This run uses the IHP SG13G2 PDK with a modified .lib file. The gates' delay, capacitance and power values were changed, so the results differ from those of the original IHP SG13G2. The other PDK files (.lef, .gds, wire RC) are unchanged.

**config.mk**
```make
export PLATFORM = ihp-sg13g2
export DESIGN_NAME = led_mode_ctrl_flat
export DESIGN_NICKNAME = d
export VERILOG_FILES = /design/src/rtl/led_mode_ctrl_pkg.sv /design/src/rtl/led_mode_ctrl_if.sv /design/src/rtl/led_mode_ctrl_key_debounce.sv /design/src/rtl/led_mode_ctrl.sv /design/src/flat_wrapper.sv
export SDC_FILE = /design/constraint.sdc
export NUM_CORES = 1
export LEC_CHECK = 0
export BUFFER_PORTS_ARGS = -buffer_cell sg13g2_buf_2
export CAP_MARGIN = 20
export CORE_ASPECT_RATIO = 2
export CORE_UTILIZATION = 41
export DETAILED_ROUTE_END_ITERATION = 8
export LIB_FILES = /design/modified/sg13g2_stdcell_typ_1p20V_25C.lib
export PLACE_DENSITY = 0.62
export SYNTH_ARGS = -nofsm -noshare
export SYNTH_HDL_FRONTEND = slang
export SYNTH_SLANG_ARGS = --single-unit
export TNS_END_PERCENT = 5
```
**constraint.sdc**
```tcl
create_clock -name clk -period 3.6 [get_ports clk]
set_input_delay 0.18 -clock clk [delete_from_list [all_inputs] [get_ports clk]]
set_output_delay 0.18 -clock clk [all_outputs]
set_load 0.1 [all_outputs]
```
**src/rtl/led_mode_ctrl_pkg.sv**
```systemverilog
// led_mode_ctrl_pkg: mode encodings and shared widths for the LED mode controller
package led_mode_ctrl_pkg;
  localparam int DUTY_W = 10;
  localparam int BLINK_MS = 250;
  typedef enum logic [1:0] {MODE_OFF, MODE_ON, MODE_BREATHE, MODE_BLINK} mode_t;
endpackage

```
**src/rtl/led_mode_ctrl_if.sv**
```systemverilog
// led_mode_ctrl_if: raw key inputs and duty/mode/speed outputs of the LED mode controller
interface led_mode_ctrl_if;
  import led_mode_ctrl_pkg::*;
  logic key_mode_n;
  logic key_speed_n;
  logic [DUTY_W-1:0] duty;
  logic duty_vld;
  logic [1:0] mode;
  logic [1:0] speed;
  modport master (input key_mode_n, key_speed_n, output duty, duty_vld, mode, speed);
  modport slave (output key_mode_n, key_speed_n, input duty, duty_vld, mode, speed);
endinterface

```
**src/rtl/led_mode_ctrl_key_debounce.sv**
```systemverilog
// key_debounce: 2-FF sync, ms-tick debounce, 1-clk press pulse on accepted release->press edge
module key_debounce #(
  parameter int DEB_MS = 20
) (
  input  logic clk,
  input  logic rst_n,
  input  logic ms_tick,
  input  logic key_n,
  output logic press
);
  localparam int CW = $clog2(DEB_MS + 1);
  localparam logic [CW-1:0] LAST = CW'(DEB_MS - 1);
  logic [1:0] sync;
  logic acc;
  logic hit;
  logic [CW-1:0] cnt;
  assign hit = ms_tick && sync[1] != acc && cnt == LAST;
  assign press = hit && !sync[1];
  // Count only on ms ticks; a tick that sees the accepted level again restarts the run.
  always_ff @(posedge clk or negedge rst_n)
    if (!rst_n) begin
      sync <= 2'b11;
      acc <= 1'b1;
      cnt <= '0;
    end else begin
      sync <= {sync[0], key_n};
      if (ms_tick) cnt <= (sync[1] == acc || hit) ? '0 : cnt + 1'b1;
      if (hit) acc <= sync[1];
    end
endmodule

```
**src/rtl/led_mode_ctrl.sv**
```systemverilog
// led_mode_ctrl: debounced mode/speed keys driving the OFF/ON/BREATHE/BLINK duty set-point
module led_mode_ctrl
  import led_mode_ctrl_pkg::*;
#(
  parameter int TICK_DIV  = 50,
  parameter int US_PER_MS = 1000,
  parameter int DEB_MS    = 20,
  parameter int DUTY_MAX  = 999,
  parameter int DUTY_STEP = 1
) (
  input logic clk,
  input logic rst_n,
  led_mode_ctrl_if.master bus
);
  localparam int UW = $clog2(TICK_DIV + 1);
  localparam int MW = $clog2(US_PER_MS + 1);
  localparam int IW = $clog2(BLINK_MS * 4 + 1);
  localparam int DW1 = DUTY_W + 1;
  localparam logic [UW-1:0] US_LAST = UW'(TICK_DIV - 1);
  localparam logic [MW-1:0] MS_LAST = MW'(US_PER_MS - 1);
  localparam logic [DUTY_W-1:0] DMAX = DUTY_W'(DUTY_MAX);
  localparam logic [DW1-1:0] STEP = DW1'(DUTY_STEP);
  logic [UW-1:0] us_cnt;
  logic [MW-1:0] ms_cnt;
  logic [IW-1:0] int_cnt, int_n, lim;
  logic us_tick, ms_tick, press_mode, press_speed, expire;
  logic up, up_n, vld, vld_n;
  logic [DUTY_W-1:0] duty, duty_n;
  logic [DW1-1:0] nxt;
  logic [1:0] speed;
  mode_t mode, mode_n;
  assign us_tick = us_cnt == US_LAST;
  assign ms_tick = us_tick && ms_cnt == MS_LAST;
  key_debounce #(.DEB_MS(DEB_MS)) u_key_mode (
    .clk(clk), .rst_n(rst_n), .ms_tick(ms_tick), .key_n(bus.key_mode_n), .press(press_mode)
  );
  key_debounce #(.DEB_MS(DEB_MS)) u_key_speed (
    .clk(clk), .rst_n(rst_n), .ms_tick(ms_tick), .key_n(bus.key_speed_n), .press(press_speed)
  );
  // mode[1] marks the two periodic modes (BREATHE, BLINK); any key press restarts the interval.
  always_comb begin
    lim = mode == MODE_BLINK ? IW'(BLINK_MS * (int'(speed) + 1) - 1) : IW'(speed);
    expire = ms_tick && mode[1] && int_cnt == lim;
    nxt = {1'b0, duty} + STEP;
    mode_n = press_mode ? mode_t'(mode + 2'd1) : mode;
    int_n = (press_mode || press_speed || expire) ? '0 : (ms_tick && mode[1]) ? int_cnt + 1'b1 : int_cnt;
    duty_n = duty;
    up_n = up;
    vld_n = 1'b0;
    if (press_mode) begin
      duty_n = mode_n[0] ? DMAX : '0;
      up_n = 1'b1;
      vld_n = 1'b1;
    end else if (expire && !press_speed) begin
      vld_n = 1'b1;
      if (mode == MODE_BLINK) duty_n = duty == '0 ? DMAX : '0;
      else if (up) begin
        duty_n = nxt >= {1'b0, DMAX} ? DMAX : nxt[DUTY_W-1:0];
        up_n = nxt < {1'b0, DMAX};
      end else begin
        duty_n = {1'b0, duty} <= STEP ? '0 : duty - STEP[DUTY_W-1:0];
        up_n = {1'b0, duty} <= STEP;
      end
    end
  end
  always_ff @(posedge clk or negedge rst_n)
    if (!rst_n) begin
      us_cnt <= '0;
      ms_cnt <= '0;
      int_cnt <= '0;
      mode <= MODE_BREATHE;
      speed <= '0;
      duty <= '0;
      up <= 1'b1;
      vld <= 1'b0;
    end else begin
      us_cnt <= us_tick ? '0 : us_cnt + 1'b1;
      if (us_tick) ms_cnt <= ms_tick ? '0 : ms_cnt + 1'b1;
      int_cnt <= int_n;
      mode <= mode_n;
      speed <= speed + {1'b0, press_speed};
      duty <= duty_n;
      up <= up_n;
      vld <= vld_n;
    end
  assign bus.duty = duty;
  assign bus.duty_vld = vld;
  assign bus.mode = mode;
  assign bus.speed = speed;
endmodule
```
**src/flat_wrapper.sv**
```systemverilog
// flat-port wrapper written by rule: the top's interface ports become plain ports
module led_mode_ctrl_flat import led_mode_ctrl_pkg::*;
#(
  parameter int TICK_DIV  = 50,
  parameter int US_PER_MS = 1000,
  parameter int DEB_MS    = 20,
  parameter int DUTY_MAX  = 999,
  parameter int DUTY_STEP = 1
)
  (clk, rst_n, bus_key_mode_n, bus_key_speed_n, bus_duty, bus_duty_vld, bus_mode, bus_speed);
  led_mode_ctrl_if bus_i ();
  input logic clk;
  input logic rst_n;
  input wire logic [$bits(bus_i.key_mode_n)-1:0] bus_key_mode_n;
  input wire logic [$bits(bus_i.key_speed_n)-1:0] bus_key_speed_n;
  output wire logic [$bits(bus_i.duty)-1:0] bus_duty;
  output wire logic [$bits(bus_i.duty_vld)-1:0] bus_duty_vld;
  output wire logic [$bits(bus_i.mode)-1:0] bus_mode;
  output wire logic [$bits(bus_i.speed)-1:0] bus_speed;
  assign bus_i.key_mode_n = bus_key_mode_n;
  assign bus_i.key_speed_n = bus_key_speed_n;
  assign bus_duty = bus_i.duty;
  assign bus_duty_vld = bus_i.duty_vld;
  assign bus_mode = bus_i.mode;
  assign bus_speed = bus_i.speed;
  led_mode_ctrl #(.TICK_DIV(TICK_DIV), .US_PER_MS(US_PER_MS), .DEB_MS(DEB_MS), .DUTY_MAX(DUTY_MAX), .DUTY_STEP(DUTY_STEP)) u_core (.clk(clk), .rst_n(rst_n), .bus(bus_i));
endmodule
```
**ihp-sg13g2_excerpts/config.mk**
```make
# Excerpt of ihp-sg13g2/config.mk
# A value set with ?= is a default, which the design's own settings replace.
export DONT_USE_CELLS += \
sg13g2_lgcp_1 \
sg13g2_sighold \
sg13g2_slgcp_1 \
sg13g2_dfrbp_2
export MIN_ROUTING_LAYER    ?= Metal2
export MAX_ROUTING_LAYER    ?= Metal5
```
**ihp-sg13g2_excerpts/tech.lef**
```lef
# Excerpt of ihp-sg13g2/lef/sg13g2_tech.lef
LAYER Metal2
  TYPE ROUTING ;
  DIRECTION VERTICAL ;
  PITCH 0.48 ;
  WIDTH 0.20 ;
END Metal2
LAYER Metal3
  TYPE ROUTING ;
  DIRECTION HORIZONTAL ;
  PITCH 0.42 ;
  WIDTH 0.20 ;
END Metal3
LAYER Metal4
  TYPE ROUTING ;
  DIRECTION VERTICAL ;
  PITCH 0.48 ;
  WIDTH 0.20 ;
END Metal4
LAYER Metal5
  TYPE ROUTING ;
  DIRECTION HORIZONTAL ;
  PITCH 0.42 ;
  WIDTH 0.20 ;
END Metal5
# Excerpt of ihp-sg13g2/lef/sg13g2_stdcell.lef
SITE CoreSite
  CLASS CORE ;
  SIZE 0.48 BY 3.78 ;
END CoreSite
```
**ihp-sg13g2_excerpts/setRC.tcl**
```tcl
# Excerpt of ihp-sg13g2/setRC.tcl
# kohm/um and pF/um, for estimates until the routed wires are extracted.
set_layer_rc -layer Metal2 -resistance 2.53519E-03 -capacitance 1.69121E-04
set_layer_rc -layer Metal3 -resistance 1.54329E-03 -capacitance 1.82832E-04
set_layer_rc -layer Metal4 -resistance 6.31424E-04 -capacitance 1.66454E-04
set_layer_rc -layer Metal5 -resistance 6.84051E-04 -capacitance 8.57431E-05
set_wire_rc -signal -resistance 2.07259E-03 -capacitance 1.73072E-04
set_wire_rc -clock -resistance 2.48603E-03 -capacitance 1.44812E-04
```
**ihp-sg13g2_excerpts/modified/cells.lib**
```liberty
/* modified .lib: these are not the original PDK's values */
/* An excerpt, not the whole library; the values are the modified ones that the flow read. It holds,
   for a selection of cell families, the type with the most instances after synthesis (run 1). It
   also covers part of the worst setup path after layout (run 1). Delay tables are given for some
   arcs of that path, cut to the rows and columns near its slews and loads. Where several tables fit
   an arc's edges, the slowest sets its delay; tables that set no delay on this path are left out.
   The other tables are samples, cut to their first index points. Everything else is left out. */
/* /design/modified/sg13g2_stdcell_typ_1p20V_25C.lib (modified) */
library (sg13g2_stdcell_typ_1p20V_25C) {
  delay_model : table_lookup;
  capacitive_load_unit (1,pf);
  leakage_power_unit : "1pW";
  time_unit : "1ns";
  voltage_unit : "1V";
  nom_voltage : 1.2;
  power_lut_template (POWER_7x7ds1) {
    variable_1 : input_transition_time;
    variable_2 : total_output_net_capacitance;
  }
  lu_table_template (TIMING_DELAY_7x7ds1) {
    variable_1 : input_net_transition;
    variable_2 : total_output_net_capacitance;
  }
  power_lut_template (passive_POWER_7x1ds1) {
    variable_1 : input_transition_time;
  }
  cell (sg13g2_a21oi_1) {
    area : 9.072;
    cell_leakage_power : 97.3055;
    pin (Y) {
      direction : "output";
      function : "!((A1*A2)+B1)";
      max_capacitance : 0.3;
      timing () {
        related_pin : "A1";
        timing_sense : negative_unate;
        timing_type : combinational;
        cell_rise (TIMING_DELAY_7x7ds1) {
          index_1 ("0.0186, 0.0966, 0.174");
          index_2 ("0.001, 0.0234");
          values ( \
            "0.0562922, 0.214444", \
            "0.0871774, 0.253394", \
            "0.104084, 0.286142" \
          );
        }
      }
    }
    pin (A1) {
      direction : "input";
      capacitance : 0.00250155;
    }
    pin (A2) {
      direction : "input";
      capacitance : 0.00253108;
    }
    pin (B1) {
      direction : "input";
      capacitance : 0.00238898;
    }
  }
  cell (sg13g2_and2_1) {
    area : 9.072;
    cell_leakage_power : 104.584;
    pin (X) {
      direction : "output";
      function : "(A*B)";
      max_capacitance : 0.3;
      timing () {
        related_pin : "A";
        timing_sense : positive_unate;
        timing_type : combinational;
        cell_rise (TIMING_DELAY_7x7ds1) {
          index_1 ("0.0186, 0.0966, 0.174");
          index_2 ("0.001, 0.0234");
          values ( \
            "0.0702754, 0.143187", \
            "0.104396, 0.17834", \
            "0.126788, 0.201607" \
          );
        }
      }
    }
    pin (A) {
      direction : "input";
      capacitance : 0.00256799;
    }
    pin (B) {
      direction : "input";
      capacitance : 0.00256148;
    }
  }
  cell (sg13g2_buf_1) {
    area : 7.2576;
    cell_leakage_power : 84.9441;
    pin (X) {
      direction : "output";
      function : "A";
      max_capacitance : 0.3;
      timing () {
        related_pin : "A";
        timing_sense : positive_unate;
        timing_type : combinational;
        cell_fall (TIMING_DELAY_7x7ds1) {
          index_1 ("0.0186, 0.0966, 0.174, 0.3294, 0.6408");
          index_2 ("0.001, 0.0234, 0.039");
          values ( \
            "0.0743046, 0.152126, 0.201311", \
            "0.120529, 0.200412, 0.24969", \
            "0.148644, 0.230484, 0.279916", \
            "0.187142, 0.27437, 0.323668", \
            "0.237825, 0.334554, 0.383901" \
          );
        }
      }
    }
    pin (A) {
      direction : "input";
      capacitance : 0.00169754;
    }
  }
  cell (sg13g2_buf_2) {
    area : 9.072;
    pin (X) {
      direction : "output";
      function : "A";
      max_capacitance : 0.6;
      timing () {
        related_pin : "A";
        timing_sense : positive_unate;
        timing_type : combinational;
        cell_fall (TIMING_DELAY_7x7ds1) {
          index_1 ("0.0966, 0.174");
          index_2 ("0.001, 0.0468");
          values ( \
            "0.137233, 0.22581", \
            "0.170867, 0.262129" \
          );
        }
      }
    }
    pin (A) {
      direction : "input";
      capacitance : 0.00196444;
    }
  }
  cell (sg13g2_dfrbpq_1) {
    area : 48.9888;
    cell_leakage_power : 500.306;
    pin (Q) {
      direction : "output";
      function : "IQ";
      max_capacitance : 0.3;
      timing () {
        related_pin : "CLK";
        timing_sense : non_unate;
        timing_type : rising_edge;
        cell_rise (TIMING_DELAY_7x7ds1) {
          index_1 ("0.0186, 0.0966");
          index_2 ("0.0234, 0.039");
          values ( \
            "0.398801, 0.47677", \
            "0.467464, 0.545641" \
          );
        }
      }
    }
    pin (CLK) {
      direction : "input";
      capacitance : 0.00265889;
      internal_power () {
        rise_power (passive_POWER_7x1ds1) {
          index_1 ("0.0186, 0.0966");
          values ( \
            "0.0131457, 0.012686" \
          );
        }
      }
    }
    pin (D) {
      direction : "input";
      capacitance : 0.00136284;
    }
    pin (RESET_B) {
      direction : "input";
      capacitance : 0.00488319;
    }
    ff (IQ,IQN) {
      clear : "RESET_B'";
      clocked_on : "CLK";
      next_state : "D";
    }
  }
  cell (sg13g2_inv_1) {
    area : 5.4432;
    cell_leakage_power : 44.1022;
    pin (Y) {
      direction : "output";
      function : "!(A)";
      max_capacitance : 0.3;
      timing () {
        related_pin : "A";
        timing_sense : negative_unate;
        timing_type : combinational;
        cell_rise (TIMING_DELAY_7x7ds1) {
          index_1 ("0.0186, 0.0966, 0.174");
          index_2 ("0.001, 0.0234, 0.039");
          values ( \
            "0.0316696, 0.130741, 0.197331", \
            "0.0613434, 0.196164, 0.265407", \
            "0.0761673, 0.247986, 0.325305" \
          );
        }
      }
    }
    pin (A) {
      direction : "input";
      capacitance : 0.00278143;
    }
  }
  cell (sg13g2_mux2_1) {
    area : 18.144;
    cell_leakage_power : 347.338;
    pin (X) {
      direction : "output";
      function : "(!S*A0)+(S*A1)";
      max_capacitance : 0.3;
      timing () {
        related_pin : "S";
        timing_sense : negative_unate;
        timing_type : combinational;
        when : "(A0 * !A1)";
        cell_fall (TIMING_DELAY_7x7ds1) {
          index_1 ("0.174, 0.3294, 0.6408");
          index_2 ("0.001, 0.0234");
          values ( \
            "0.212593, 0.285068", \
            "0.24616, 0.318739", \
            "0.295259, 0.367864" \
          );
        }
      }
    }
    pin (A0) {
      direction : "input";
      capacitance : 0.0020298;
    }
    pin (A1) {
      direction : "input";
      capacitance : 0.00210577;
    }
    pin (S) {
      direction : "input";
      capacitance : 0.00368673;
    }
  }
  cell (sg13g2_nand2_2) {
    area : 10.8864;
    pin (Y) {
      direction : "output";
      function : "!(A*B)";
      max_capacitance : 0.6;
      timing () {
        related_pin : "A";
        timing_sense : negative_unate;
        timing_type : combinational;
        cell_fall (TIMING_DELAY_7x7ds1) {
          index_1 ("0.0966, 0.174, 0.3294");
          index_2 ("0.001, 0.0468");
          values ( \
            "0.0997616, 0.348264", \
            "0.123942, 0.421978", \
            "0.156488, 0.537955" \
          );
        }
      }
    }
    pin (A) {
      direction : "input";
      capacitance : 0.00592712;
    }
    pin (B) {
      direction : "input";
      capacitance : 0.00605592;
    }
  }
  cell (sg13g2_nand3_1) {
    area : 9.072;
    cell_leakage_power : 86.313;
    pin (Y) {
      direction : "output";
      function : "!(A*B*C)";
      max_capacitance : 0.3;
    }
    pin (A) {
      direction : "input";
      capacitance : 0.00305256;
    }
    pin (B) {
      direction : "input";
      capacitance : 0.00319006;
    }
    pin (C) {
      direction : "input";
      capacitance : 0.00315792;
    }
  }
  cell (sg13g2_nor2_1) {
    area : 7.2576;
    cell_leakage_power : 102.825;
    pin (Y) {
      direction : "output";
      function : "!(A+B)";
      max_capacitance : 0.3;
    }
    pin (A) {
      direction : "input";
      capacitance : 0.00334475;
    }
    pin (B) {
      direction : "input";
      capacitance : 0.00321097;
    }
  }
  cell (sg13g2_nor4_2) {
    area : 21.7728;
    pin (Y) {
      direction : "output";
      function : "!(A+B+C+D)";
      max_capacitance : 0.6;
      timing () {
        related_pin : "C";
        timing_sense : negative_unate;
        timing_type : combinational;
        cell_rise (TIMING_DELAY_7x7ds1) {
          index_1 ("0.174, 0.3294");
          index_2 ("0.001, 0.0468, 0.078");
          values ( \
            "0.201863, 0.642052, 0.92732", \
            "0.237017, 0.717842, 1.00579" \
          );
        }
      }
    }
    pin (A) {
      direction : "input";
      capacitance : 0.00633477;
    }
    pin (B) {
      direction : "input";
      capacitance : 0.00628888;
    }
    pin (C) {
      direction : "input";
      capacitance : 0.00623927;
    }
    pin (D) {
      direction : "input";
      capacitance : 0.00608737;
    }
  }
  cell (sg13g2_o21ai_1) {
    area : 9.072;
    cell_leakage_power : 126.64;
    pin (Y) {
      direction : "output";
      function : "!((A1+A2)*B1)";
      max_capacitance : 0.3;
      timing () {
        related_pin : "A1";
        timing_sense : negative_unate;
        timing_type : combinational;
        cell_rise (TIMING_DELAY_7x7ds1) {
          index_1 ("0.0186, 0.0966, 0.174");
          index_2 ("0.001, 0.0234");
          values ( \
            "0.0828835, 0.277297", \
            "0.118232, 0.31748", \
            "0.141216, 0.351869" \
          );
        }
      }
      internal_power () {
        related_pin : "B1";
        rise_power (POWER_7x7ds1) {
          index_1 ("0.0186, 0.0966, 0.174");
          index_2 ("0.001, 0.0234");
          values ( \
            "0.00238207, 0.00310443", \
            "0.00216635, 0.00277245", \
            "0.00237491, 0.00256898" \
          );
        }
      }
    }
    pin (A1) {
      direction : "input";
      capacitance : 0.00316926;
    }
    pin (A2) {
      direction : "input";
      capacitance : 0.00314016;
    }
    pin (B1) {
      direction : "input";
      capacitance : 0.00301705;
    }
  }
  cell (sg13g2_or4_1) {
    area : 14.5152;
    cell_leakage_power : 166.306;
    pin (X) {
      direction : "output";
      function : "(A+B+C+D)";
      max_capacitance : 0.3;
      timing () {
        related_pin : "A";
        timing_sense : positive_unate;
        timing_type : combinational;
        cell_rise (TIMING_DELAY_7x7ds1) {
          index_1 ("0.0186, 0.0966, 0.174");
          index_2 ("0.001, 0.0234");
          values ( \
            "0.102676, 0.20853", \
            "0.168158, 0.273779", \
            "0.213406, 0.320905" \
          );
        }
      }
    }
    pin (A) {
      direction : "input";
      capacitance : 0.00191501;
    }
    pin (B) {
      direction : "input";
      capacitance : 0.00184789;
    }
    pin (C) {
      direction : "input";
      capacitance : 0.00182365;
    }
    pin (D) {
      direction : "input";
      capacitance : 0.00176289;
    }
  }
  cell (sg13g2_xnor2_1) {
    area : 14.5152;
    cell_leakage_power : 188.924;
    pin (Y) {
      direction : "output";
      function : "!(A^B)";
      max_capacitance : 0.3;
      timing () {
        related_pin : "A";
        timing_sense : non_unate;
        timing_type : combinational;
        cell_rise (TIMING_DELAY_7x7ds1) {
          index_1 ("0.0186, 0.0966");
          index_2 ("0.001, 0.0234, 0.039");
          values ( \
            "0.0924734, 0.316906, 0.46979", \
            "0.139294, 0.371591, 0.525094" \
          );
        }
      }
      internal_power () {
        related_pin : "B";
        rise_power (POWER_7x7ds1) {
          index_1 ("0.0186, 0.0966");
          index_2 ("0.001, 0.0234");
          values ( \
            "0.00930695, 0.00926827", \
            "0.00891244, 0.00909689" \
          );
        }
      }
    }
    pin (A) {
      direction : "input";
      capacitance : 0.00399147;
    }
    pin (B) {
      direction : "input";
      capacitance : 0.0036127;
    }
  }
}
```
# results with the modified .lib
# Cells and area after synthesis (run 1), for the excerpt's cell types
# cell count total_area_um2
set synth_cells_by_type {}
lappend synth_cells_by_type {dfrbpq_1 58 2841.4}
lappend synth_cells_by_type {o21ai_1 42 381.0}
lappend synth_cells_by_type {nor2_1 30 217.7}
lappend synth_cells_by_type {nand3_1 28 254.0}
lappend synth_cells_by_type {buf_1 27 196.0}
lappend synth_cells_by_type {inv_1 25 136.1}
lappend synth_cells_by_type {xnor2_1 20 290.3}
lappend synth_cells_by_type {a21oi_1 20 181.4}
lappend synth_cells_by_type {and2_1 8 72.6}
lappend synth_cells_by_type {mux2_1 7 127.0}
lappend synth_cells_by_type {or4_1 7 101.6}
lappend synth_cells_by_type {buf_2 7 63.5}
lappend synth_cells_by_type {nor4_2 5 108.9}
lappend synth_cells_by_type {nand2_2 4 43.5}
lappend synth_cells_by_type {{types not in the excerpt (20)} 156 1717.9}
lappend synth_cells_by_type {total 444 6732.9}

# Cell delays on the worst setup path of the routed design (run 1)
# Extracted parasitics: loads include the wires, and delays are computed at the effective capacitance, not at the whole load.
dict set report layout_path_start {
  path_kind {register -> register}
  launch_clk_at_ns 0.3758
}
# cell pins edges wire_delay_in_ns in_slew_ns load_cap_pF arc_delay_ns out_arrival_ns
set layout_path_arcs {}
lappend layout_path_arcs {dfrbpq_1 CLK->Q rise->rise 0.0000 0.0369 0.0331 0.4634 0.8392}
lappend layout_path_arcs {nand2_2 A->Y rise->fall 0.0002 0.2512 0.0246 0.3151 1.1545}
lappend layout_path_arcs {nor4_2 C->Y fall->rise 0.0002 0.2501 0.0123 0.3326 1.4874}
lappend layout_path_arcs {nand4_1 D->Y rise->fall 0.0001 0.2772 0.0151 0.5483 2.0357}
lappend layout_path_arcs {buf_1 A->X fall->fall 0.0003 0.4253 0.0350 0.3292 2.3652}
lappend layout_path_arcs {buf_2 A->X fall->fall 0.0003 0.1655 0.0284 0.2213 2.5868}
lappend layout_path_arcs {buf_1 A->X fall->fall 0.0005 0.0829 0.0280 0.2061 2.7934}
lappend layout_path_arcs {nor4_1 D->Y fall->rise 0.0005 0.1309 0.0046 0.2276 3.0215}
lappend layout_path_arcs {mux2_1 S->X rise->fall 0.0000 0.2448 0.0019 0.2308 3.2523}
dict set report layout_path_end {
  t_arrival_ns 3.2523
  required_time_ns 3.7704
  setup_slack_ns 0.5181
}

# results with the modified .lib
==> flow_metrics.env, run 1 <==
export IMPL_setup_violations=0
export IMPL_critical_path_top_delay_family="simple AND/OR/NAND/NOR gates"
export IMPL_clk_latency_ps=380
export IMPL_final_cells=471
export IMPL_fin_hold_ws_ps=218.0
export IMPL_wirelength_mm=12.31
export IMPL_ys_warnings_count=1
export IMPL_cp_num_cells=8
export IMPL_crit_buf_inv=3
export IMPL_dp_cells=446
export IMPL_vdd_ir_drop_max_uv=6377
export IMPL_rsz0062_at_grt="false"
export IMPL_die_h_um=216.2
export IMPL_worst_slew_pin_slew_ps=667.3
export IMPL_synth_seq_area_share_pct=42.20
export IMPL_cts_tree="built"
export IMPL_worst_path_max_delay_cell="nand4_1"
export IMPL_fmax_ghz=0.3245
export IMPL_violations="fanout limit"
export IMPL_core_um2=16030
export IMPL_dp_worst_setup_slack_ps=536.6
export IMPL_routedWlPerCell_um=26.13
export IMPL_finalHoldViolCount=0
export IMPL_grt_antenna_before_repair=0
export IMPL_synth_area_um2=6733
export IMPL_post_route_util_pct=46.55
export IMPL_numPortBuffers=18
export IMPL_synth_seq_cells=58
export IMPL_rows=47
export IMPL_hpwl_mm=9.541
export IMPL_rrSetupSlack_ps=520
export IMPL_grt_pass1_vias=3015
export IMPL_skew_ps=5.296
export IMPL_max_stage_delay_ps=550
export IMPL_cts_root_buffer="buf_8"
export IMPL_drtIter0Drc=282
export IMPL_syn_avg_cell_area_um2=15.16
export IMPL_area_growth_pct=10.83
export IMPL_synth_distinct_cells=34
export IMPL_grt_max_degree=17
export IMPL_timing_final_ws_setup_ps=518.1
export IMPL_drv_fanout=1
export IMPL_max_cap_violations=0
export IMPL_placed_area_um2=6648
export IMPL_total_leakage_power_nw=419.1
export IMPL_ff2ff_path_depth=8
export IMPL_power_total_mw=2.099
export IMPL_postSynthCellCount=444
export IMPL_cts_buffer_depth=2
export IMPL_worstSetupPathType="flop to flop"
export IMPL_maxSlewHeadroom_pct=73.39
export IMPL_fin_crit_ps=3082
export IMPL_cp_required_ps=3770
export IMPL_hold_buffers=2
export IMPL_finalMaxSlewViolations=0
export IMPL_die_x_um=125.6
export IMPL_avgViaCountPerCell=6.779
export IMPL_tap_cells=0
export IMPL_fin_crit_sh_pct=85.61
export IMPL_hold_path_class="primary input to asynchronous set/reset pin"
export IMPL_p_per_area_nw_per_um2=281.3
export IMPL_grt_overflow=0
export IMPL_start_util_pct=42.00
export IMPL_gr_usage_all_layers_pct=6.534
export IMPL_crit_path_end_kind="flop"
export IMPL_clock_sinks=58
export IMPL_status="finished, violations left"
export IMPL_dieArea_um2=27160
export IMPL_clk_pin_slew_ps=40
export IMPL_numCtsBuffers=17
export IMPL_io_pins=19
export IMPL_final_layout_size_suffix_gt1_share_pct=10.40
export IMPL_first_pass_iters=4
export IMPL_worstPathArrival_ps=3250
export IMPL_path_cells="nand2_2 > nor4_2 > nand4_1 > buf_1 > buf_2 > buf_1 > nor4_1 > mux2_1"
export IMPL_cp_max_fo=8
export IMPL_via_count=3193
export IMPL_setup_tns_ps=0
export IMPL_h_tree_depth=4
export IMPL_ctsResizeCount=0
export IMPL_cts_setup_buffers=0
export IMPL_cpMostUsedCell="buf_1"
export IMPL_startpoint_type="flop"
export IMPL_post_route_drc_count=0
export IMPL_grt_pass1_wl_mm=19.58
export IMPL_gp_congestion=0.4516
export IMPL_antenna_left=0
export IMPL_final_area_um2=7463
export IMPL_fin_nets=471
export IMPL_antenna_cells=0
export IMPL_synth_nets=448
## per-layer routing
metal / global-route usage [%] / wire length (um)
Metal2: 19.59 / 7081
Metal3: 7.370 / 4034
Metal4: 0.6614 / 1191
Metal5: 0 / 0
## synth_stat cells (all sizes together)
cell	count	area, um2
a21o	8	101.6
a21oi	20	181.4
a221oi	9	130.6
a22oi	8	86.79
and2	8	72.58
and3	2	25.40
and4	2	29.03
buf	47	475.4
dfrbpq	58	2841
inv	25	136.1
mux2	7	127.0
nand2	31	239.5
nand2b	19	183.3
nand3	28	254.0
nand3b	3	38.10
nand4	13	141.5
nor2	31	228.6
nor2b	4	36.29
nor3	16	152.4
nor4	17	239.5
o21ai	42	381.0
or2	6	54.43
or3	2	25.40
or4	7	101.6
xnor2	20	290.3
xor2	11	159.7
## logic make-up after synthesis
family,synth area share [%]
buffers and inverters,9.082
multiplexers,1.886
flip-flops,42.20
XOR/XNOR,6.683
AND/OR/NAND/NOR,27.06
AO/OA/AOI/OAI,13.09
## placed cells by master (no fill, tap or decap), types with 16 or more instances in the layout
| cell type | synthesis | layout |
|---|---|---|
| a21oi_1 | 20 | 20 |
| buf_1 | 27 | 30 |
| buf_16 | 0 | 16 |
| buf_2 | 7 | 19 |
| dfrbpq_1 | 58 | 58 |
| inv_1 | 25 | 31 |
| nand2_1 | 27 | 27 |
| nand2b_1 | 17 | 17 |
| nand3_1 | 28 | 28 |
| nor2_1 | 30 | 30 |
| o21ai_1 | 42 | 42 |
| xnor2_1 | 20 | 20 |
## registers in the layout, summed over array words and instances (netlist names)
name and cells:
u_core.int_cnt 10, u_core.u_key_speed.cnt 5, u_core.bus.duty_vld 1, u_core.u_key_speed.sync 2, u_core.bus.duty 10, u_core.ms_cnt 10, u_core.us_cnt 6, u_core.u_key_speed.acc 1
u_core.u_key_mode.acc 1, u_core.u_key_mode.cnt 5, u_core.bus.speed 2, u_core.up 1, u_core.u_key_mode.sync 2, u_core.bus.mode 2
## cell type report
class	instances	area, um2
Clock buffer	17	749.3
Clock inverter	6	32.66
Fill cell	982	8569
Inverter	25	136.1
Multi-Input combinational cell	314	3280
Sequential cell	58	2841
Timing Repair Buffer	51	422.8
## power breakdown
group	switching [mW]	internal (mW)	total [mW]
logic	0.0104	0.00536	0.0158
registers	0.000612	1.03	1.03
clock network	0.214	0.838	1.05
total	0.225	1.87	2.10
## path summary, 6_finish.rpt
path,endpoint,startpoint
min,u_core.int_cnt[5],rst_n
max,u_core.u_key_speed.acc,u_core.us_cnt[0]
min in group clk,u_core.u_key_speed.sync[1],u_core.u_key_speed.sync[0]
max reg2reg,u_core.u_key_speed.acc,u_core.us_cnt[0]
min reg2reg,u_core.u_key_speed.sync[1],u_core.u_key_speed.sync[0]
max in group asynchronous,u_core.us_cnt[5],rst_n
(Power assumes the default switching activity.)
==> run 2: changes to the inputs <==
--- a/config.mk
+++ b/config.mk
@@ -7,9 +7,11 @@
 export LEC_CHECK = 0
 export BUFFER_PORTS_ARGS = -buffer_cell sg13g2_buf_2
 export CAP_MARGIN = 20
-export CORE_ASPECT_RATIO = 2
+export CORE_ASPECT_RATIO = 1.25
 export CORE_UTILIZATION = 41
 export DETAILED_ROUTE_END_ITERATION = 8
+export GPL_ROUTABILITY_DRIVEN = 0
+export GPL_TIMING_DRIVEN = 0
 export LIB_FILES = /design/modified/sg13g2_stdcell_typ_1p20V_25C.lib
 export PLACE_DENSITY = 0.62
 export SYNTH_ARGS = -nofsm -noshare
# results with the modified .lib
==> run 2 against run 1 <==
Effect of this change: the run still ends with fanout limit unresolved; cell area increased by 5.6%; sequential cell count unchanged; power increased by 0.22%; register-to-register slack got worse by 60 ps; die area decreased by 1.8%; sequential share of layout area decreased by 2.0 points; non-clock buffer count increased by 39; largest cell class unchanged.
==> flow_metrics.env, run 2 (same netlist as run 1, synthesis figures left out) <==
export IMPL_setup_violations=0
export IMPL_io_pins=19
export IMPL_drtIter0Drc=156
export IMPL_avgViaCountPerCell=6.545
export IMPL_timing_rr_start="u_core.us_cnt[1]"
export IMPL_fmax_ghz=0.3178
export IMPL_r2r_end="u_core.int_cnt[0]"
export IMPL_dieArea_um2=26670
export IMPL_violations="fanout limit"
export IMPL_final_cell_mix="dfrbpq_1, buf_1, o21ai_1"
export IMPL_crit_path_start="u_core.us_cnt[1]"
export IMPL_area_growth_pct=17.00
export IMPL_cts_setup_buffers=0
export IMPL_ff2ff_path_depth=10
export IMPL_maxSlewHeadroom_pct=71.60
export IMPL_crit_end="u_core.int_cnt[0]"
export IMPL_fin_crit_ps=3146
export IMPL_die_h_um=178.3
export IMPL_gr_usage_all_layers_pct=6.633
export IMPL_clk_pin_slew_ps=40
export IMPL_h_tree_depth=4
export IMPL_ctsResizeCount=0
export IMPL_grt_pass1_wl_mm=20.35
export IMPL_numPortBuffers=18
export IMPL_cp_max_fo=8
export IMPL_cts_buffer_depth=2
export IMPL_grt_antenna_before_repair=0
export IMPL_via_count=3338
export IMPL_routed_wl_metal3_mm=5.102
export IMPL_fin_nets=510
export IMPL_crit_path_end_kind="flop"
export IMPL_numCtsBuffers=17
export IMPL_start_util_pct=42.14
export IMPL_finalMaxSlewViolations=0
export IMPL_routedWlPerCell_um=24.15
export IMPL_clk_latency_ps=380
export IMPL_cp_required_ps=3730
export IMPL_skew_ps=6.420
export IMPL_worstPathArrival_ps=3280
export IMPL_grt_overflow=0
export IMPL_p_per_area_nw_per_um2=267.1
export IMPL_core_um2=15980
export IMPL_startpoint_type="flop"
export IMPL_rows=37
export IMPL_dp_worst_setup_slack_ps=445.3
export IMPL_antenna_cells=0
export IMPL_timing_final_ws_setup_ps=453.6
export IMPL_top_layer_used="Metal5"
export IMPL_total_leakage_power_nw=407.5
export IMPL_hold_buffers=2
export IMPL_antenna_left=0
export IMPL_rrSetupSlack_ps=450
export IMPL_hpwl_mm=9.245
export IMPL_final_layout_size_suffix_gt1_share_pct=13.33
export IMPL_rsz0062_at_grt="false"
export IMPL_status="finished, violations left"
export IMPL_reg_top3="u_core.bus.duty (10), u_core.int_cnt (10), u_core.ms_cnt (10)"
export IMPL_clock_sinks=58
export IMPL_setup_tns_ps=0
export IMPL_worst_slew_pin_slew_ps=712.0
export IMPL_nFillCells=929
export IMPL_post_route_drc_count=0
export IMPL_die_x_um=149.6
export IMPL_hold_path_class="primary input to asynchronous set/reset pin"
export IMPL_max_cap_violations=0
export IMPL_layout_commonest_cell="dfrbpq_1"
export IMPL_fin_crit_sh_pct=87.40
export IMPL_vdd_ir_drop_max_uv=3041
export IMPL_grt_max_degree=17
export IMPL_worstSetupPathType="flop to flop"
export IMPL_wirelength_mm=12.31
export IMPL_route_metal4_wl_um=416
export IMPL_finalHoldViolCount=0
export IMPL_cts_root_buffer="buf_8"
export IMPL_wl_metal2_mm=6.780
export IMPL_first_pass_iters=4
export IMPL_drv_fanout=1
export IMPL_cts_tree="built"
export IMPL_grt_pass1_vias=3300
export IMPL_tap_cells=0
==> run 2: layer usage <==
| metal | global-route usage (%) | vias up |
|---|---|---|
| Metal1 | - | 1711 |
| Metal2 | 17.34 | 1544 |
| Metal3 | 9.967 | 80 |
| Metal4 | 0 | 3 |
| Metal5 | 0 | - |
==> run 2: worst max-delay path, cell delays in order, from the launching register on <==
cell and delay, ps:
dfrbpq_1 350, or2_1 190, buf_2 160, nor4_2 320, nand4_1 610, buf_4 280, buf_1 220, buf_1 190
buf_1 260, o21ai_1 180, nand2_1 140
==> run 2: worst min path at each step <==
stage / start / endpoint / cells past startpoint
floorplan: bus_key_mode_n / u_core.u_key_mode.sync[0] / 1
global placement: u_core.u_key_speed.sync[0] / u_core.u_key_speed.sync[1] / 0
detailed placement: u_core.u_key_speed.sync[0] / u_core.u_key_speed.sync[1] / 0
CTS: rst_n / u_core.u_key_speed.sync[0] / 2
global route: rst_n / u_core.u_key_speed.sync[0] / 2
finish: rst_n / u_core.u_key_speed.sync[0] / 2
==> run 2: layout make-up <==
| class | count | area, um2 | share of cell area (%) |
|---|---|---|---|
| clock inverters | 6 | 32.66 | 0.4146 |
| plain buffers | 47 | 475.4 | 6.034 |
| multi-input cells | 314 | 3280 | 41.64 |
| flip-flops and latches | 58 | 2841 | 36.07 |
| inverters | 25 | 136.1 | 1.727 |
| clock buffers | 17 | 749.3 | 9.512 |
| repair buffers | 43 | 362.9 | 4.606 |
==> run 2: report_power, final <==
group | internal, mW | switching (mW)
Clock | 0.838 | 0.218
Sequential | 1.03 | 0.000571
Combinational | 0.00555 | 0.0108
==> run 2: metrics by stage <==
stage	cells	hold slack (ps)	power [mW]	utilization, %	cell area [um2]
final	510	293.7	2.104	49.31	7878
after global routing	510	324.4	2.151	49.31	7878
after CTS	510	313.6	2.120	49.31	7878
after detailed placement	485	338.5	1.059	44.21	7063
after global placement	462	337.5	1.057	43.16	6897
after floorplan	444	269.5	1.047	-	6733
==> run 3: changes to the inputs <==
--- a/config.mk
+++ b/config.mk
@@ -8,12 +8,13 @@
 export BUFFER_PORTS_ARGS = -buffer_cell sg13g2_buf_2
 export CAP_MARGIN = 20
 export CORE_ASPECT_RATIO = 1.25
-export CORE_UTILIZATION = 41
+export CORE_UTILIZATION = 60
 export DETAILED_ROUTE_END_ITERATION = 8
 export GPL_ROUTABILITY_DRIVEN = 0
 export GPL_TIMING_DRIVEN = 0
 export LIB_FILES = /design/modified/sg13g2_stdcell_typ_1p20V_25C.lib
-export PLACE_DENSITY = 0.62
+export PLACE_DENSITY = 0.84
+export RECOVER_POWER = 25
 export SYNTH_ARGS = -nofsm -noshare
 export SYNTH_HDL_FRONTEND = slang
 export SYNTH_SLANG_ARGS = --single-unit
# results with the modified .lib
==> run 3 against run 2 <==
Effect of this change: the flow still finishes with violations (fanout limit); critical endpoint unchanged; critical path depth unchanged; via count increased by 3.7%; non-clock buffer count is 1 higher; maximum frequency fell by 3.3%; sequential share of layout area grew 1.8 points; cell area shrank 4.7%; hold slack gained 3.5 ps; clock power is 43% lower; count of clock-buffer cells in the layout did not move; highest routed layer is now Metal4; routed wire length decreased by 1.6%; worst setup slack worse by 110 ps; largest cell class unchanged.
==> flow_metrics.env, run 3 (same netlist as run 1, synthesis figures left out) <==
export IMPL_placed_area_um2=7071
export IMPL_grt_antenna_before_repair=0
export IMPL_fmax_ghz=0.3072
export IMPL_grt_pass1_wl_mm=20.38
export IMPL_hold_path_class="primary input to asynchronous set/reset pin"
export IMPL_max_stage_delay_ps=570
export IMPL_final_area_um2=7510
export IMPL_worstPathArrival_ps=3450
export IMPL_reg_top3="u_core.bus.duty (10), u_core.int_cnt (10), u_core.ms_cnt (10)"
export IMPL_netSwitchingFraction_pct=11.28
export IMPL_grt_overflow=0
export IMPL_p_per_area_nw_per_um2=219.2
export IMPL_drv_fanout=1
export IMPL_hpwl_mm=9.123
export IMPL_via_count=3461
export IMPL_path_cells="buf_1 > nand2_2 > nor4_2 > nand4_1 > buf_4 > buf_1 > buf_1 > buf_1 > o21ai_1 > nand2_1"
export IMPL_antenna_cells=0
export IMPL_rows=30
export IMPL_cts_root_buffer="buf_4"
export IMPL_total_leakage_power_nw=191.7
export IMPL_seqCellArea_um2=2841
export IMPL_routedWlPerCell_um=23.71
export IMPL_rsz0062_at_grt="false"
export IMPL_switching_power_uw=185.6
export IMPL_setup_tns_ps=0
export IMPL_start_util_pct=63.11
export IMPL_ctsResizeCount=0
export IMPL_clk_pin_slew_ps=50
export IMPL_p_int_mw=1.460
export IMPL_status="finished, violations left"
export IMPL_worstSetupPathType="flop to flop"
export IMPL_layout_commonest_cell="dfrbpq_1"
export IMPL_io_pins=19
export IMPL_cts_buffer_depth=2
export IMPL_wirelength_mm=12.12
export IMPL_cts_setup_buffers=0
export IMPL_multi_input_area_um2=3280
export IMPL_fin_crit_ps=3255
export IMPL_numPortBuffers=18
export IMPL_cp_required_ps=3790
export IMPL_worst_path_max_delay_cell="nand4_1"
export IMPL_finalMaxSlewViolations=0
export IMPL_die_h_um=153.4
export IMPL_max_cap_violations=0
export IMPL_clk_latency_ps=440
export IMPL_fin_nets=511
export IMPL_finalHoldViolCount=0
export IMPL_maxSlewHeadroom_pct=71.11
export IMPL_clock_sinks=58
export IMPL_drtIter0Drc=345
export IMPL_p_seq_share_pct=62.5
export IMPL_p_clk_share_pct=36.5
export IMPL_first_pass_iters=5
export IMPL_core_um2=10670
export IMPL_worst_slew_pin_slew_ps=724.5
export IMPL_dieArea_um2=19910
export IMPL_gr_usage_all_layers_pct=8.901
export IMPL_setup_violations=0
export IMPL_antenna_left=0
export IMPL_violations="fanout limit"
export IMPL_cp_max_fo=8
export IMPL_post_route_drc_count=0
export IMPL_final_cell_mix="dfrbpq_1, buf_1, o21ai_1"
export IMPL_startpoint_type="flop"
export IMPL_skew_ps=5.236
export IMPL_comb_power_share_pct=1.0
export IMPL_h_tree_depth=4
export IMPL_grt_max_degree=17
export IMPL_numCtsBuffers=17
export IMPL_vdd_ir_drop_max_uv=2940
export IMPL_fin_crit_sh_pct=90.41
export IMPL_tap_cells=0
export IMPL_avgViaCountPerCell=6.773
export IMPL_cts_tree="built"
export IMPL_nFillCells=506
export IMPL_area_growth_pct=11.53
export IMPL_die_x_um=129.8
export IMPL_grt_pass1_vias=3292
export IMPL_crit_path_end_kind="flop"
export IMPL_final_layout_size_suffix_gt1_share_pct=12.92
export IMPL_cpMostUsedCell="buf_1"
[run 3: area by class of cell]
class                           instances  share of cell area, %
Clock buffer                           17                  5.219
Sequential cell                        58                  37.84
Clock inverter                          6                 0.4349
Buffer                                 47                  6.113
Timing Repair Buffer                   44                  4.905
Inverter                               25                  1.812
Multi-Input combinational cell        314                  43.68
[run 3: worst paths after layout]
path | from | end | slack, ps | depth (start not counted)
max in group asynchronous | rst_n | u_core.bus.duty[4] | 2350 | 5
worst max register to register | u_core.us_cnt[0] | u_core.int_cnt[0] | 350 | 10
worst max-delay path | u_core.us_cnt[0] | u_core.int_cnt[0] | 350 | 10
worst min-delay path | rst_n | u_core.u_key_speed.cnt[2] | 300 | 2
worst min register to register | u_core.u_key_speed.sync[0] | u_core.u_key_speed.sync[1] | 370 | 0
min in group clk | u_core.u_key_speed.sync[0] | u_core.u_key_speed.sync[1] | 370 | 0
[run 3: repair_timing]
action / CTS / global route
endpoints found under the hold margin: 2 / 0
setup endpoints to repair: 0 / 0
hold buffers: 2 / 0
[run 3: routing by layer]
| metal | share of wire, % | wire, um | vias up | global-route usage [%] |
|---|---|---|---|---|
| Metal1 | - | - | 1716 | - |
| Metal2 | 54 | 6546 | 1576 | 25.35 |
| Metal3 | 38 | 4651 | 169 | 11.59 |
| Metal4 | 7.6 | 918 | 0 | 0.6616 |
| Metal5 | 0 | 0 | - | 0 |
[run 3: worst max-delay path, delay by kind of cell, from the launching register on]
family                 cells  cell delay [ps]
AND/OR/NAND/NOR            4             1370
flip-flops                 1              310
AO/OA/AOI/OAI              1              170
buffers and inverters      5             1150
[run 3: power by group through the flow]
| stage | logic (mW) | registers (mW) | clock network (mW) |
|---|---|---|---|
| after floorplan | 0.00256 | 1.04 | 0 |
| after global placement | 0.0119 | 1.04 | 0 |
| after detailed placement | 0.0154 | 1.04 | 0 |
| after CTS | 0.0170 | 1.03 | 0.607 |
| after global routing | 0.0186 | 1.03 | 0.644 |
| final | 0.0165 | 1.03 | 0.600 |
[run 3: metrics by stage]
step | hold slack (ps) | std cells | power (mW) | utilization, % | worst slack, ps
finish | 297.2 | 511 | 1.646 | 70.39 | 345.3
global route | 343.6 | 511 | 1.691 | 70.39 | 60.23
CTS | 282.4 | 511 | 1.653 | 70.56 | 470.5
detailed placement | 341.6 | 486 | 1.059 | 66.28 | 503.2
global placement | 338.6 | 462 | 1.057 | 64.64 | 794.8
floorplan | 269.5 | 444 | 1.047 | - | 500.4
